--- config.mk ---
export PLATFORM = ihp-sg13g2
export DESIGN_NAME = boot_sequencer
export DESIGN_NICKNAME = d
export VERILOG_FILES = /design/src/rtl/boot_sequencer.sv
export SDC_FILE = /design/constraint.sdc
export NUM_CORES = 1
export LEC_CHECK = 0
export BUFFER_PORTS_ARGS = -buffer_cell sg13g2_buf_2
export CORE_MARGIN = 22
export CORE_UTILIZATION = 40
export DETAILED_ROUTE_END_ITERATION = 12
export GPL_ROUTABILITY_DRIVEN = 0
export PLACE_DENSITY_LB_ADDON = 0.12
export SLEW_MARGIN = 10
export SYNTH_ARGS = -nofsm -noshare
export SYNTH_HDL_FRONTEND = slang
export SYNTH_SLANG_ARGS = --single-unit
export TNS_END_PERCENT = 20
--- constraint.sdc ---
create_clock -name CLK -period 2 [get_ports CLK]
set_input_delay 0.3 -clock CLK [delete_from_list [all_inputs] [get_ports CLK]]
set_output_delay 0.3 -clock CLK [all_outputs]
set_load 0.05 [all_outputs]
--- src/rtl/boot_sequencer.sv ---
// Hardware bring-up sequencer: memory-domain reset, file load, core-domain reset,
// bounded run, result dump. All outputs are registered decodes of the next state.
module boot_sequencer #(
  parameter int N_DOMAINS    = 5,
  parameter int RESET_CYCLES = 1,
  parameter int LOAD_CYCLES  = 1,
  parameter int RUN_CYCLES   = 3334,
  parameter int DUMP_CYCLES  = 1,
  parameter int CNT_W        = 32
) (
  input  logic                 CLK,
  input  logic                 RESET_n,
  input  logic                 START,
  input  logic                 ABORT,
  input  logic                 HALT,
  input  logic [N_DOMAINS-1:0] LOAD_MASK,
  output logic [N_DOMAINS-1:0] DOM_RESET,
  output logic [N_DOMAINS-1:0] READ_FILE,
  output logic [N_DOMAINS-1:0] WRITE_FILE,
  output logic                 RUN,
  output logic                 BUSY,
  output logic                 DONE,
  output logic                 TIMEOUT,
  output logic [CNT_W-1:0]     CYCLE_COUNT,
  output logic [2:0]           STATE
);

  typedef enum logic [2:0] {
    S_IDLE     = 3'd0,
    S_MEM_RST  = 3'd1,
    S_LOAD     = 3'd2,
    S_CORE_RST = 3'd3,
    S_RUN      = 3'd4,
    S_DUMP     = 3'd5,
    S_DONE     = 3'd6
  } state_e;

  localparam logic [31:0]      RST_LAST  = 32'(RESET_CYCLES - 1);
  localparam logic [31:0]      LOAD_LAST = 32'(LOAD_CYCLES - 1);
  localparam logic [31:0]      DUMP_LAST = 32'(DUMP_CYCLES - 1);
  localparam logic [CNT_W-1:0] RUN_LIM   = CNT_W'(RUN_CYCLES);
  localparam logic [CNT_W-1:0] CNT_ONE   = CNT_W'(1);

  state_e               state_r, state_next_s;
  logic [31:0]          phase_r, phase_next_s;
  logic [N_DOMAINS-1:0] mask_r, mask_next_s;
  logic [CNT_W-1:0]     count_r, count_next_s, count_inc_s;
  logic                 timeout_r, timeout_next_s;

  logic [N_DOMAINS-1:0] dom_reset_s, read_file_s, write_file_s;
  logic                 run_s, busy_s, done_s, timeout_out_s;
  logic [N_DOMAINS-1:0] dom_reset_r, read_file_r, write_file_r;
  logic                 run_r, busy_r, done_r, timeout_out_r;

  assign count_inc_s = count_r + CNT_ONE;

  // Next-state, phase timing, mask latch, run counter and timeout flag.
  always_comb begin
    state_next_s   = state_r;
    phase_next_s   = phase_r;
    mask_next_s    = mask_r;
    count_next_s   = count_r;
    timeout_next_s = timeout_r;
    if (ABORT) begin
      state_next_s   = S_IDLE;
      phase_next_s   = 32'd0;
      timeout_next_s = 1'b0;
    end else begin
      case (state_r)
        S_IDLE, S_DONE: begin
          if (START) begin
            state_next_s   = S_MEM_RST;
            phase_next_s   = 32'd0;
            mask_next_s    = LOAD_MASK;
            count_next_s   = '0;
            timeout_next_s = 1'b0;
          end else begin
            state_next_s = state_r;
          end
        end
        S_MEM_RST: begin
          if (phase_r == RST_LAST) begin
            phase_next_s = 32'd0;
            state_next_s = S_LOAD;
          end else begin
            phase_next_s = phase_r + 32'd1;
          end
        end
        S_LOAD: begin
          if (phase_r == LOAD_LAST) begin
            phase_next_s = 32'd0;
            state_next_s = S_CORE_RST;
          end else begin
            phase_next_s = phase_r + 32'd1;
          end
        end
        S_CORE_RST: begin
          if (phase_r == RST_LAST) begin
            phase_next_s = 32'd0;
            state_next_s = S_RUN;
          end else begin
            phase_next_s = phase_r + 32'd1;
          end
        end
        S_RUN: begin
          // The halting edge is itself a completed run cycle, and wins over expiry.
          count_next_s = count_inc_s;
          if (HALT) begin
            state_next_s   = S_DUMP;
            timeout_next_s = 1'b0;
          end else if (count_inc_s == RUN_LIM) begin
            state_next_s   = S_DUMP;
            timeout_next_s = 1'b1;
          end else begin
            state_next_s = S_RUN;
          end
        end
        S_DUMP: begin
          if (phase_r == DUMP_LAST) begin
            phase_next_s = 32'd0;
            state_next_s = S_DONE;
          end else begin
            phase_next_s = phase_r + 32'd1;
          end
        end
        default: begin
          state_next_s = S_IDLE;
          phase_next_s = 32'd0;
        end
      endcase
    end
  end

  // Output decode of the upcoming state so registered outputs line up with STATE.
  always_comb begin
    dom_reset_s   = '0;
    read_file_s   = '0;
    write_file_s  = '0;
    run_s         = 1'b0;
    busy_s        = 1'b1;
    done_s        = 1'b0;
    timeout_out_s = 1'b0;
    case (state_next_s)
      S_IDLE:     busy_s       = 1'b0;
      S_MEM_RST:  dom_reset_s  = mask_next_s;
      S_LOAD:     read_file_s  = mask_next_s;
      S_CORE_RST: dom_reset_s  = ~mask_next_s;
      S_RUN:      run_s        = 1'b1;
      S_DUMP:     write_file_s = mask_next_s;
      S_DONE: begin
        busy_s        = 1'b0;
        done_s        = 1'b1;
        timeout_out_s = timeout_next_s;
      end
      default:    busy_s       = 1'b0;
    endcase
  end

  // State, counters and registered outputs.
  always_ff @(posedge CLK or negedge RESET_n) begin
    if (!RESET_n) begin
      state_r       <= S_IDLE;
      phase_r       <= 32'd0;
      mask_r        <= '0;
      count_r       <= '0;
      timeout_r     <= 1'b0;
      dom_reset_r   <= '0;
      read_file_r   <= '0;
      write_file_r  <= '0;
      run_r         <= 1'b0;
      busy_r        <= 1'b0;
      done_r        <= 1'b0;
      timeout_out_r <= 1'b0;
    end else begin
      state_r       <= state_next_s;
      phase_r       <= phase_next_s;
      mask_r        <= mask_next_s;
      count_r       <= count_next_s;
      timeout_r     <= timeout_next_s;
      dom_reset_r   <= dom_reset_s;
      read_file_r   <= read_file_s;
      write_file_r  <= write_file_s;
      run_r         <= run_s;
      busy_r        <= busy_s;
      done_r        <= done_s;
      timeout_out_r <= timeout_out_s;
    end
  end

  assign DOM_RESET   = dom_reset_r;
  assign READ_FILE   = read_file_r;
  assign WRITE_FILE  = write_file_r;
  assign RUN         = run_r;
  assign BUSY        = busy_r;
  assign DONE        = done_r;
  assign TIMEOUT     = timeout_out_r;
  assign CYCLE_COUNT = count_r;
  assign STATE       = state_r;

endmodule

## After elaboration in Yosys (flattened, before gate mapping)

Index checks and enable logic that the tools add are counted.

| storage, ports and cells | value |
|---|---|
| register bits | 92 |
| bits of input ports | 10 |
| output and inout port bits | 54 |

| operators by class | value |
|---|---|
| add/sub/neg operators | 2 |
| equality and inequality tests | 16 |
| mux-type cells | 29 |
| bitwise gates (word level) | 2 |
| reduce and logical (&&, ||, !) cells | 8 |

Operator list:

| operator | number |
|---|---|
| $mux 32 | 3 |
| $pmux 32 s3 | 1 |
| $add 32x1->32 const B | 2 |
| $pmux 32 s2 | 1 |
| $eq 32x12->1 const B | 1 |
| $logic_not 32->1 | 1 |
| $mux 5 | 5 |
| $eq 3x3->1 const B | 6 |
| $mux 3 | 6 |
| $pmux 3 s6 | 1 |
| $eq 3x2->1 const B | 4 |
| $mux 1 | 10 |
| $pmux 5 s2 | 1 |
| $eq 3x1->1 const B | 2 |
| $not 5->5 | 1 |
| $reduce_or 5->1 | 1 |
| $ne 2x2->1 const B | 2 |
| $reduce_or 4->1 | 1 |
| $logic_not 3->1 | 1 |
| $ne 3x3->1 const B | 1 |
| $reduce_and 3->1 | 1 |
| $pmux 1 s2 | 1 |
| $reduce_and 2->1 | 1 |
| $reduce_bool 2->1 | 1 |
| other kinds (2) | 2 |

## Longest topological paths before layout

Gate-level depths: netlist (run 1).

| depth | value |
|---|---|
| depth in word-level cells | 9 |
| gate-level depth with buffers | 11 |
| depth with buffers taken out | 7 |

## Least setup slack after synthesis (run 1)

OpenSTA, ideal clock, no wires.

| path | value |
|---|---|
| path type | register to register |
| start point | register count_r[9] (netlist: CYCLE_COUNT[9]) |
| end point | register dom_reset_r[1] (netlist: DOM_RESET[1]) |
| data arrival time | 1.535 ns |
| setup slack | 0.338 ns |
| cell stages (with the launch flop) | 10 |
| path through | dfrbpq_1 buf_8 nand4_1 nor4_2 nand4_1 a221oi_1 o21ai_1 buf_4 buf_16 nor3_2 |

| between the ends | value |
|---|---|
| longest elaborated chain between the ends | 8 |
| elaborated cells between the ends (all ways) | 9 |
| those cells by class | add/sub (1); eq/ne (3); mux (5) |

RTL lines:

| element | RTL line | source |
|---|---|---|
| from (decl) | 47 | `logic [CNT_W-1:0] count_r, count_next_s, count_inc_s;` |
| from (signal assigned) | 178 | `count_r <= count_next_s;` |
| $add 32x1->32 (*) | 55 | `assign count_inc_s = count_r + CNT_ONE;` |
| $eq 32x12->1 (*) | 111 | `end else if (count_inc_s == RUN_LIM) begin` |
| $mux 1 (*) | 111 |  |
| $mux 1 (*) | 108 | `if (HALT) begin` |
| $pmux 3 s6 (*) | 69 | `case (state_r)` |
| $mux 3 (*) | 64 | `if (ABORT) begin` |
| $eq 3x2->1 / $eq 3x1->1 (equally long branches) | 143 | `case (state_next_s)` |
| $pmux 5 s2 (*) | 143 |  |
| named net dom_reset_s[1] | 50 | `logic [N_DOMAINS-1:0] dom_reset_s, read_file_s, write_file_s;` |
| to (signal assigned) | 180 | `dom_reset_r <= dom_reset_s;` |
| to (decl) | 52 | `logic [N_DOMAINS-1:0] dom_reset_r, read_file_r, write_file_r;` |

Mark *: on every way through the listed nets, which the timed path passes. The rest lies on a longest branch.
A chain may end at the register's enable or synchronous reset.

## Final worst setup path (run 1)

| path | value |
|---|---|
| start point | register count_r[10] (netlist: CYCLE_COUNT[10]) |
| end point | register dom_reset_r[1] (netlist: DOM_RESET[1]) |

Same word-level chain as after synthesis.

==> results.md, run 1 <==
- Post-synthesis register bit count: 92
- Hold Crit Class: input port to asynchronous set/reset pin
- Crit Path Max Fanout: 8
- N_taps: 0
- Final Net Count: 680
- Setup WS pre-CTS: 0.201 ns
- Setup slack after layout: 0.186 ns
- RSZ-0062 raised after global routing: false
- TritonCTS buffer count: 17
- Initial antenna violation count: 0
- Final instance area: 10,600 µm²
- Clock Power Share: 0.364
- Net Count, Synth: roughly 600
- Core area: between 20,000 and 25,000 µm²
- Int Pwr: around 4.0 mW
- WP data required: 2.17 ns
- Via-to-Cell Ratio: 6.49
- Initial DRC Count: 173
- Io pins: 64
- Post-Layout Cell Count: around 670
- Seq pwr share: 0.538
- Synth Cell Area: 9380 µm²
- Power share of the combinational group: 0.098
- Die Y: approximately 200 µm
- DRC: 0
- Unique masters post-synth: 34
- # resized after CTS: 0
- H-tree lvl count: 4
- PwrDens: 458 nW/µm²
- GR Overflow Total: 0
- IO Port Bufs: 63
- Worst Setup Path Type: flip-flop to flip-flop
- Dpl cells: 651
- Setup TNS: 0 ns
- NetSw: 0.897 mW
- Vias in the first global route: 4,494
- Die footprint: 38,900 µm²
- Layout cell share with drive strength beyond 1: 0.137
- Final Hold Vio Count: 0
- Largest net degree at the start of global routing: 17
- Total GRT Usage: 0.0654
- Leak pwr: between 800 and 900 nW
- Antenna Nets Post-Route: 0
- # setup viols final: 0
- Synth top area share: 0.481
- Area of the multi-input gates: around 4200 µm²
- HPWL after detailed placement: 14.0 mm
- Period utilisation layout: 0.907
- Worst-path clk slew: 0.03 ns
- Drt pass-1 iters: 4
- Rows: 40
- Violated checks: max-fanout violations
- Initial Utilization: 0.406
- Die width: 197 µm
- Metal4 Resource Use GR: 0.000115
- Metal3 Usage GRT: 0.107
- Fin. max-slew vios: 0
- Drt wl/cell: 27.2 µm
- First-pass GRT wire length: 29.4 mm
- CP endpoint kind: flip-flop
- CTS Root Cell: buf_8
- Commonest non-fill, non-tap cells in the layout: 92 x dfrbpq_1, 63 x buf_2, 62 x nor2_1, 62 x buf_1, 60 x o21ai_1
- Clock Skew: 0.0184 ns
- Ant diodes: 0
- Worst-margin pin slew: ~0.37 ns
- Final core utilization: 0.459
- Max-fanout violation count: 1
- CP arrival: around 2 ns
- Sequential share of the synthesized area: 0.481
- Clock insertion delay at the later pin of the skew report: between 0.3 and 0.4 ns
- P&R area growth vs syn: 13.1%
- DRT Wirelength: 18.3 mm
- Cell taking the most area after synthesis: dfrbpq_1
- Placed cell area: 9830 µm²
- Metal2 GRT Util: 0.160
- Max VDD drop: 0.00971 V
- GRT busiest layer: Metal2
- Via count: between 4,000 and 5,000
- Max_cap viols: 0
- Relative slew margins: 0.853
- Clock Sinks: 92
- Switch share: 0.185
- Register area: 4510 µm²
- Post-synth top flop: dfrbpq_1
- Cell count after synthesis: 582
- YS warnings: 1
- Syn avg cell area: around 16 µm²
- CTS Buffer Depth: 2
- Filler cell count: 1,413
- Hold-fix buffers, CTS: 0
- Fin crit period: 1.81 ns
- Status: finished, violations left
- CP startpoint kind: flip-flop
- Setup bufs post-CTS: 0
- Commonest non-fill, non-tap cell in the layout: dfrbpq_1
- Maximum clock rate: around 0.55 GHz
- TritonCTS clock tree: built
- Ranking of synthesized cells by area: dfrbpq_1 48%, o21ai_1 5.8%, nor2_1 4.8%, nand2_1 3.6%, nand4_1 3.3%
[kinds of logic (layout without fill, tap and decap cells)]
| group | Yosys count | count (layout) | share of synthesized area |
|---|---|---|---|
| and+or+nand+nor | 283 | 283 | 0.288 |
| AOI/OAI and AO/OA | 105 | 105 | 0.109 |
| DFF | 92 | 92 | 0.481 |
| buffers and inverters | 70 | 160 | 0.0687 |
| xor gates and xnor gates | 22 | 22 | 0.0341 |
| muxes | 10 | 10 | 0.0194 |
[synth_stat cells (5+ instances only)]
library cell,n
a21o_1,14
a21oi_1,24
a22oi_1,5
and2_1,16
and4_1,18
buf_1,36
buf_2,11
buf_8,5
dfrbpq_1,92
inv_1,14
mux2_1,10
nand2_1,46
nand2b_1,8
nand3_1,33
nand3b_1,9
nand4_1,28
nor2_1,62
nor3_1,13
nor4_1,24
o21ai_1,60
or2_1,5
xnor2_1,12
xor2_1,10
[path summary, 6_finish.rpt]
kind,cells past startpoint,to,start,slack (ns)
max,7,DOM_RESET[1],CYCLE_COUNT[10],0.19
min,1,phase_r[17],RESET_n,0.24
max reg2reg,7,DOM_RESET[1],CYCLE_COUNT[10],0.19
min reg2reg,2,timeout_r,timeout_r,0.29
max in group asynchronous,3,CYCLE_COUNT[17],RESET_n,1.19
min in group CLK,2,mask_r[2],LOAD_MASK[2],0.28
[worst max-delay path, cell delays in order (launching register included)]
cell	delay (ns)
dfrbpq_1	0.24
nand4_1	0.27
nor4_2	0.25
nand4_1	0.21
a221oi_1	0.25
o21ai_1	0.17
buf_1	0.19
nor3_2	0.11
[cell type report]
type	count	area share
Clock buffer	17	0.0707
Clock inverter	4	0.00205
Inverter	14	0.00719
Multi-Input combinational cell	420	0.399
Sequential cell	92	0.425
Timing Repair Buffer	125	0.0964
[power groups by stage]
| stage | Sequential [mW] | Combinational [mW] | Clock (mW) |
|---|---|---|---|
| after CTS | 2.61 | 0.479 | 1.80 |
| final | 2.61 | 0.474 | 1.77 |
| after detailed placement | 2.64 | 0.476 | 0 |
| after global placement | 2.64 | 0.474 | 0 |
| after global routing | 2.62 | 0.524 | 1.88 |
| after floorplan | 2.71 | 0.280 | 0 |
[metal layers]
layer / up-vias / wire length, µm
Metal5: - / 0
Metal4: 0 / 302
Metal3: 61 / 8400
Metal2: 2002 / 9560
Metal1: 2301 / -
[sequential cells by signal, summed over array words and instances (netlist names)]
name and count:
WRITE_FILE 5, mask_r 5, timeout_r 1, BUSY 1, READ_FILE 5, STATE 3, DOM_RESET 5, TIMEOUT 1
CYCLE_COUNT 32, DONE 1, RUN 1, phase_r 32
[per-stage QoR]
stage	total power [mW]	hold WS, ns
detailed placement	3.11	0.282
floorplan	2.99	0.262
global placement	3.11	0.283
finish	4.86	0.240
CTS	4.90	0.245
global route	5.02	0.194
(Power assumes the default switching activity.)
==> inputs of run 2 (changes only) <==
--- a/config.mk
+++ b/config.mk
@@ -10,6 +10,7 @@
 export CORE_UTILIZATION = 40
 export DETAILED_ROUTE_END_ITERATION = 12
 export GPL_ROUTABILITY_DRIVEN = 0
+export GPL_TIMING_DRIVEN = 0
 export PLACE_DENSITY_LB_ADDON = 0.12
 export SLEW_MARGIN = 10
 export SYNTH_ARGS = -nofsm -noshare
==> run 2 against run 1 <==
The run still ends with max-fanout violations unresolved. Combinational power rose by 10%. Sequential power hardly changed. Global-route usage is 0.33 points higher. Critical endpoint is now DOM_RESET[2]. Largest cell class unchanged.
==> results.md, run 2 (synthesized netlist as in run 1, its figures left out) <==
- Final Net Count: 717
- Metal4 Resource Use GR: 0.000230
- CTS Root Cell: buf_8
- R2R Path Start: CYCLE_COUNT[2]
- TritonCTS buffer count: 17
- N_taps: 0
- Cell family with most CP delay: buffers and inverters
- Drt pass-1 iters: 4
- Antenna Nets Post-Route: 0
- Drt wl/cell: between 20 and 30 µm
- Rows: 40
- Worst reg2reg endpoint: DOM_RESET[2]
- WP data required: 2.17 ns
- Max VDD drop: ~0.0067 V
- CP startpoint kind: flip-flop
- DRC: 0
- Hold worst-path end: WRITE_FILE[4]
- Placed cell area: 10,200 µm²
- First-pass GRT wire length: 30.7 mm
- Hold Crit Depth: 3
- H-tree lvl count: 4
- Commonest non-fill, non-tap cell in the layout: dfrbpq_1
- Final Hold Vio Count: 0
- Die footprint: approximately 39,000 µm²
- CP arrival: roughly 2 ns
- Core area: around 23,000 µm²
- Clock insertion delay at the later pin of the skew report: around 0.3 ns
- Max-fanout violation count: 1
- Relative slew margins: 0.876
- P&R area growth vs syn: 18.1%
- Violated checks: max-fanout violations
- # setup viols final: 0
- GRT busiest layer: Metal2
- HPWL after detailed placement: 14.9 mm
- PwrDens: ~440 nW/µm²
- CP endpoint kind: flip-flop
- R2R cell count: 12
- Worst-path cell chain: buf_2 > and4_1 > buf_2 > and3_1 > buf_2 > nand4_1 > a221oi_1 > o21ai_1 > buf_4 > buf_16 > buf_4 > nor3_2
- Setup TNS: 0 ns
- Commonest non-fill, non-tap cells in the layout: 92 x dfrbpq_1, 77 x buf_1, 74 x buf_2, 60 x nor2_1, 60 x o21ai_1
- Worst Setup Path Type: flip-flop to flip-flop
- Vias in the first global route: 4,674
- Io pins: 64
- Fin crit period: about 1.8 ns
- RSZ-0062 raised after global routing: false
- Maximum clock rate: 0.544 GHz
- TritonCTS clock tree: built
- Hold Crit Class: input port to flip-flop
- Period utilisation layout: 0.920
- Die Y: around 200 µm
- Clock Sinks: roughly 90
- Via-to-Cell Ratio: around 6.4
- Ant diodes: 0
- Status: finished, violations left
- Worst-path clk slew: roughly 0.03 ns
- Die width: 197 µm
- Crit path largest cell delay: roughly 0.23 ns
- DRT Wirelength: roughly 20 mm
- Filler cell count: ~1,400
- Metal2 GRT Util: 0.169
- Max_cap viols: 0
- Via count: ~4,500
- Layout cell share with drive strength beyond 1: 0.166
- Total GRT Usage: 0.0686
- Initial Utilization: 0.406
- Critical-path top delay cell: a221oi_1
- Crit path top cell by count: buf_2
- Initial DRC Count: 222
- Largest net degree at the start of global routing: 17
- Metal3 Usage GRT: 0.112
- Worst-margin pin slew: 0.310 ns
- Fin. max-slew vios: 0
- R2r setup slk: 0.16 ns
- Clock Skew: 0.00506 ns
- Power, Total: slightly below 5 mW
- GR Overflow Total: 0
- Crit Path Max Fanout: 8
- Buf+Inv Stages, Crit Path: 6
- Final core utilization: 0.480
- CTS Buffer Depth: 2
- IO Port Bufs: 61
- Final instance area: 11,100 µm²
- Min-delay src: ABORT
- Initial antenna violation count: 0
- Leak pwr: between 800 and 900 nW
## run 2: cell types whose count changed in the layout (fill, tap and decap cells not counted)
cell / before / now
buf_2: 63 / 74
a21oi_2: 0 / 1
nor2_1: 62 / 60
nor4_1: 24 / 23
nor4_2: 4 / 5
buf_4: 0 / 5
buf_8: 1 / 6
buf_16: 16 / 17
a21oi_1: 24 / 23
buf_1: 62 / 77
nor2_2: 3 / 5
## run 2: what timing repair did
| item | 4_1_cts | 5_1_grt |
|---|---|---|
| resized for setup | 0 | 7 |
| hold buffers | 0 | 0 |
| cloned | 0 | 0 |
| setup buffers | 1 | 3 |
| pin swaps | 1 | 3 |
| setup endpoints to repair | 8 | 29 |
## run 2: worst reg2reg max path, stage by stage (launching register included)
cell and delay [ns]:
dfrbpq_1 0.18, buf_2 0.11, and4_1 0.16, buf_2 0.10, and3_1 0.13, buf_2 0.12, nand4_1 0.19, a221oi_1 0.23
o21ai_1 0.11, buf_4 0.12, buf_16 0.08, buf_4 0.10, nor3_2 0.09
## run 2: power breakdown
group / switching (mW) / total [mW] / internal [mW]
combinational: 0.331 / 0.523 / 0.192
sequential: 0.0169 / 2.61 / 2.60
clock: 0.559 / 1.76 / 1.20
## run 2: routing by layer
layer	wire length (µm)	part of all wire
Metal4	287	0.015
Metal3	8920	0.46
Metal5	49	0.0025
Metal2	10200	0.53
## run 2: cell type report
type,instances,area (µm²),share of cell area
sequential,92,4510,0.407
multi-input combinational,420,4250,0.384
timing repair buffer,106,898,0.0811
clock buffer,17,749,0.0677
buffer,56,568,0.0513
inverter,14,76.2,0.00688
clock inverter,4,21.8,0.00197
## run 2: through the flow
step / cells / worst slack (ns) / hold WS, ns
finish: 709 / 0.160 / 0.193
global route: 709 / 0.0148 / 0.179
CTS: 706 / 0.0272 / 0.173
detailed placement: 684 / -0.0490 / 0.289
global placement: 643 / 0.164 / 0.286
floorplan: 582 / 0.338 / 0.262
## run 2: worst max-delay path by stage
| stage | startpoint | end | slack, ns | cells past startpoint |
|---|---|---|---|---|
| finish | CYCLE_COUNT[2] | DOM_RESET[2] | 0.16 | 12 |
| floorplan | CYCLE_COUNT[9] | DOM_RESET[1] | 0.34 | 9 |
| CTS | CYCLE_COUNT[13] | DOM_RESET[2] | 0.03 | 10 |
| global placement | CYCLE_COUNT[9] | DOM_RESET[2] | 0.16 | 9 |
| global route | phase_r[0] | phase_r[21] | 0.01 | 11 |
| detailed placement | ABORT | CYCLE_COUNT[8] | -0.05 | 11 |
==> inputs of run 3 (changes only) <==
==> constraint.sdc (replaced) <==
create_clock -name CLK -period 2.4 [get_ports CLK]
set_input_delay 0.36 -clock CLK [delete_from_list [all_inputs] [get_ports CLK]]
set_output_delay 0.36 -clock CLK [all_outputs]
set_load 0.05 [all_outputs]
==> run 3 against run 2 <==
The run still ends with max-fanout violations unresolved. Setup slack improved by 0.23 ns. Critical path depth fell by 2. Hold slack improved by 0.060 ns. Non-clock buffer count fell by 4. Wire length decreased by 0.29%. Critical path type unchanged. Largest cell class unchanged. Highest routed layer is now Metal4.
==> results.md, run 3 (synthesized netlist as in run 1, its figures left out) <==
- Status: finished, violations left
- Violated checks: max-fanout violations
- H-tree lvl count: 4
- R2r setup slk: 0.39 ns
- CP endpoint kind: flip-flop
- WL Metal3: 9.03 mm
- Clock Skew: 0.00557 ns
- Die width: 197 µm
- Hold Crit Class: input port to flip-flop
- Period utilisation layout: 0.838
- Maximum clock rate: 0.497 GHz
- Largest net degree at the start of global routing: 17
- # resized after CTS: 0
- Max VDD drop: about 0.0053 V
- P&R area growth vs syn: 17.3%
- Initial Utilization: 0.406
- NetSw: 0.752 mW
- Wl on Metal2: 10.2 mm
- Relative slew margins: 0.858
- Die footprint: 38,900 µm²
- Int Pwr: 3.32 mW
- Max Used Layer: Metal4
- Core area: 23,100 µm²
- Antenna Nets Post-Route: 0
- Die Y: 197 µm
- Io pins: 64
- Initial antenna violation count: 0
- Max_cap viols: 0
- First-pass GRT wire length: about 31 mm
- Post-Layout Cell Count: between 700 and 800
- Power, Total: 4.08 mW
- N_taps: 0
- Power share of the combinational group: 0.106
- Via-to-Cell Ratio: 6.39
- Dpl cells: approximately 680
- CP arrival: ~2.2 ns
- Fin crit period: slightly above 2 ns
- RSZ-0062 raised after global routing: false
- PwrDens: 371 nW/µm²
- Max-fanout violation count: 1
- Filler cell count: ~1,400
- GR Overflow Total: 0
- CTS Buffer Depth: 2
- DRC: 0
- Drt pass-1 iters: 4
- Total GRT Usage: 0.0686
- Drt wl/cell: roughly 28 µm
- Layout cell share with drive strength beyond 1: 0.156
- WP data required: between 2 and 3 ns
- CP startpoint kind: flip-flop
- Switch share: 0.185
- Worst Setup Path Type: flip-flop to flip-flop
- Commonest non-fill, non-tap cell in the layout: dfrbpq_1
- Ant diodes: 0
- Initial DRC Count: 236
- TritonCTS buffer count: 17
- Via count: 4,506
- Setup bufs post-CTS: 0
- Final Hold Vio Count: 0
- Setup TNS: 0 ns
- # setup viols final: 0
- CTS Root Cell: buf_8
- Vias in the first global route: 4,669
- TritonCTS clock tree: built
- HPWL after detailed placement: 14.9 mm
- DRT Wirelength: 19.4 mm
- Clock Sinks: roughly 90
- Seq pwr share: 0.534
- IO Port Bufs: 61
- Crit Path Max Fanout: 8
- Leak pwr: 817 nW
- Fin. max-slew vios: 0
- Clock insertion delay at the later pin of the skew report: 0.30 ns
- Hold-fix buffers, CTS: 0
- Final Net Count: 713
- Commonest non-fill, non-tap cells in the layout: 92 x dfrbpq_1, 77 x buf_1, 72 x buf_2, 62 x nor2_1, 60 x o21ai_1
- Worst-margin pin slew: between 0.3 and 0.4 ns
- Rows: 40
- Metal4 Wirelength: 241 µm
- Worst-path clk slew: 0.03 ns
- Clock Power Share: 0.360
[run 3: metal layers]
metal / vias to the layer above / global-route usage
Metal5: - / 0
Metal4: 0 / 0.000230
Metal3: 58 / 0.112
Metal2: 2082 / 0.169
Metal1: 2366 / -
[run 3: path summary, 6_finish.rpt]
| check | start | endpoint | depth (start not counted) |
|---|---|---|---|
| max | CYCLE_COUNT[9] | DOM_RESET[2] | 10 |
| min in group asynchronous | RESET_n | CYCLE_COUNT[23] | 3 |
| min | ABORT | WRITE_FILE[4] | 3 |
| min reg2reg | timeout_r | timeout_r | 2 |
| max reg2reg | CYCLE_COUNT[9] | DOM_RESET[2] | 10 |
| max in group asynchronous | RESET_n | mask_r[2] | 5 |
[run 3: critical path, cell delays in order, from the launching register on]
cell and delay (ns):
dfrbpq_1 0.20, buf_8 0.09, nand4_1 0.28, nor4_2 0.25, nand4_1 0.23, a221oi_1 0.25
o21ai_1 0.10, buf_4 0.12, buf_16 0.08, buf_1 0.17, nor3_2 0.11
[run 3: area by class of cell]
class | count | area, µm² | area share
buffer | 56 | 568 | 0.0516
clock inverter | 4 | 21.8 | 0.00198
inverter | 14 | 76.2 | 0.00693
timing repair buffer | 102 | 851 | 0.0774
sequential | 92 | 4510 | 0.410
multi-input combinational | 420 | 4230 | 0.384
clock buffer | 17 | 749 | 0.0681
[run 3: through the flow]
stage / area [µm²] / worst slack (ns) / utilization / hold WS, ns
2_1_floorplan: 9380 / 0.738 / - / 0.262
3_3_place_gp: 9930 / 0.505 / 0.430 / 0.286
3_5_place_dp: 10200 / 0.291 / 0.443 / 0.289
4_1_cts: 11000 / 0.338 / 0.477 / 0.233
5_1_grt: 11000 / 0.192 / 0.477 / 0.239
6_report: 11000 / 0.389 / 0.477 / 0.254
[run 3: power groups by stage]
stage	registers, mW	clock network, mW	logic [mW]
global placement	2.20	0	0.407
floorplan	2.25	0	0.233
finish	2.18	1.47	0.432
detailed placement	2.20	0	0.431
CTS	2.18	1.50	0.434
global route	2.18	1.55	0.473
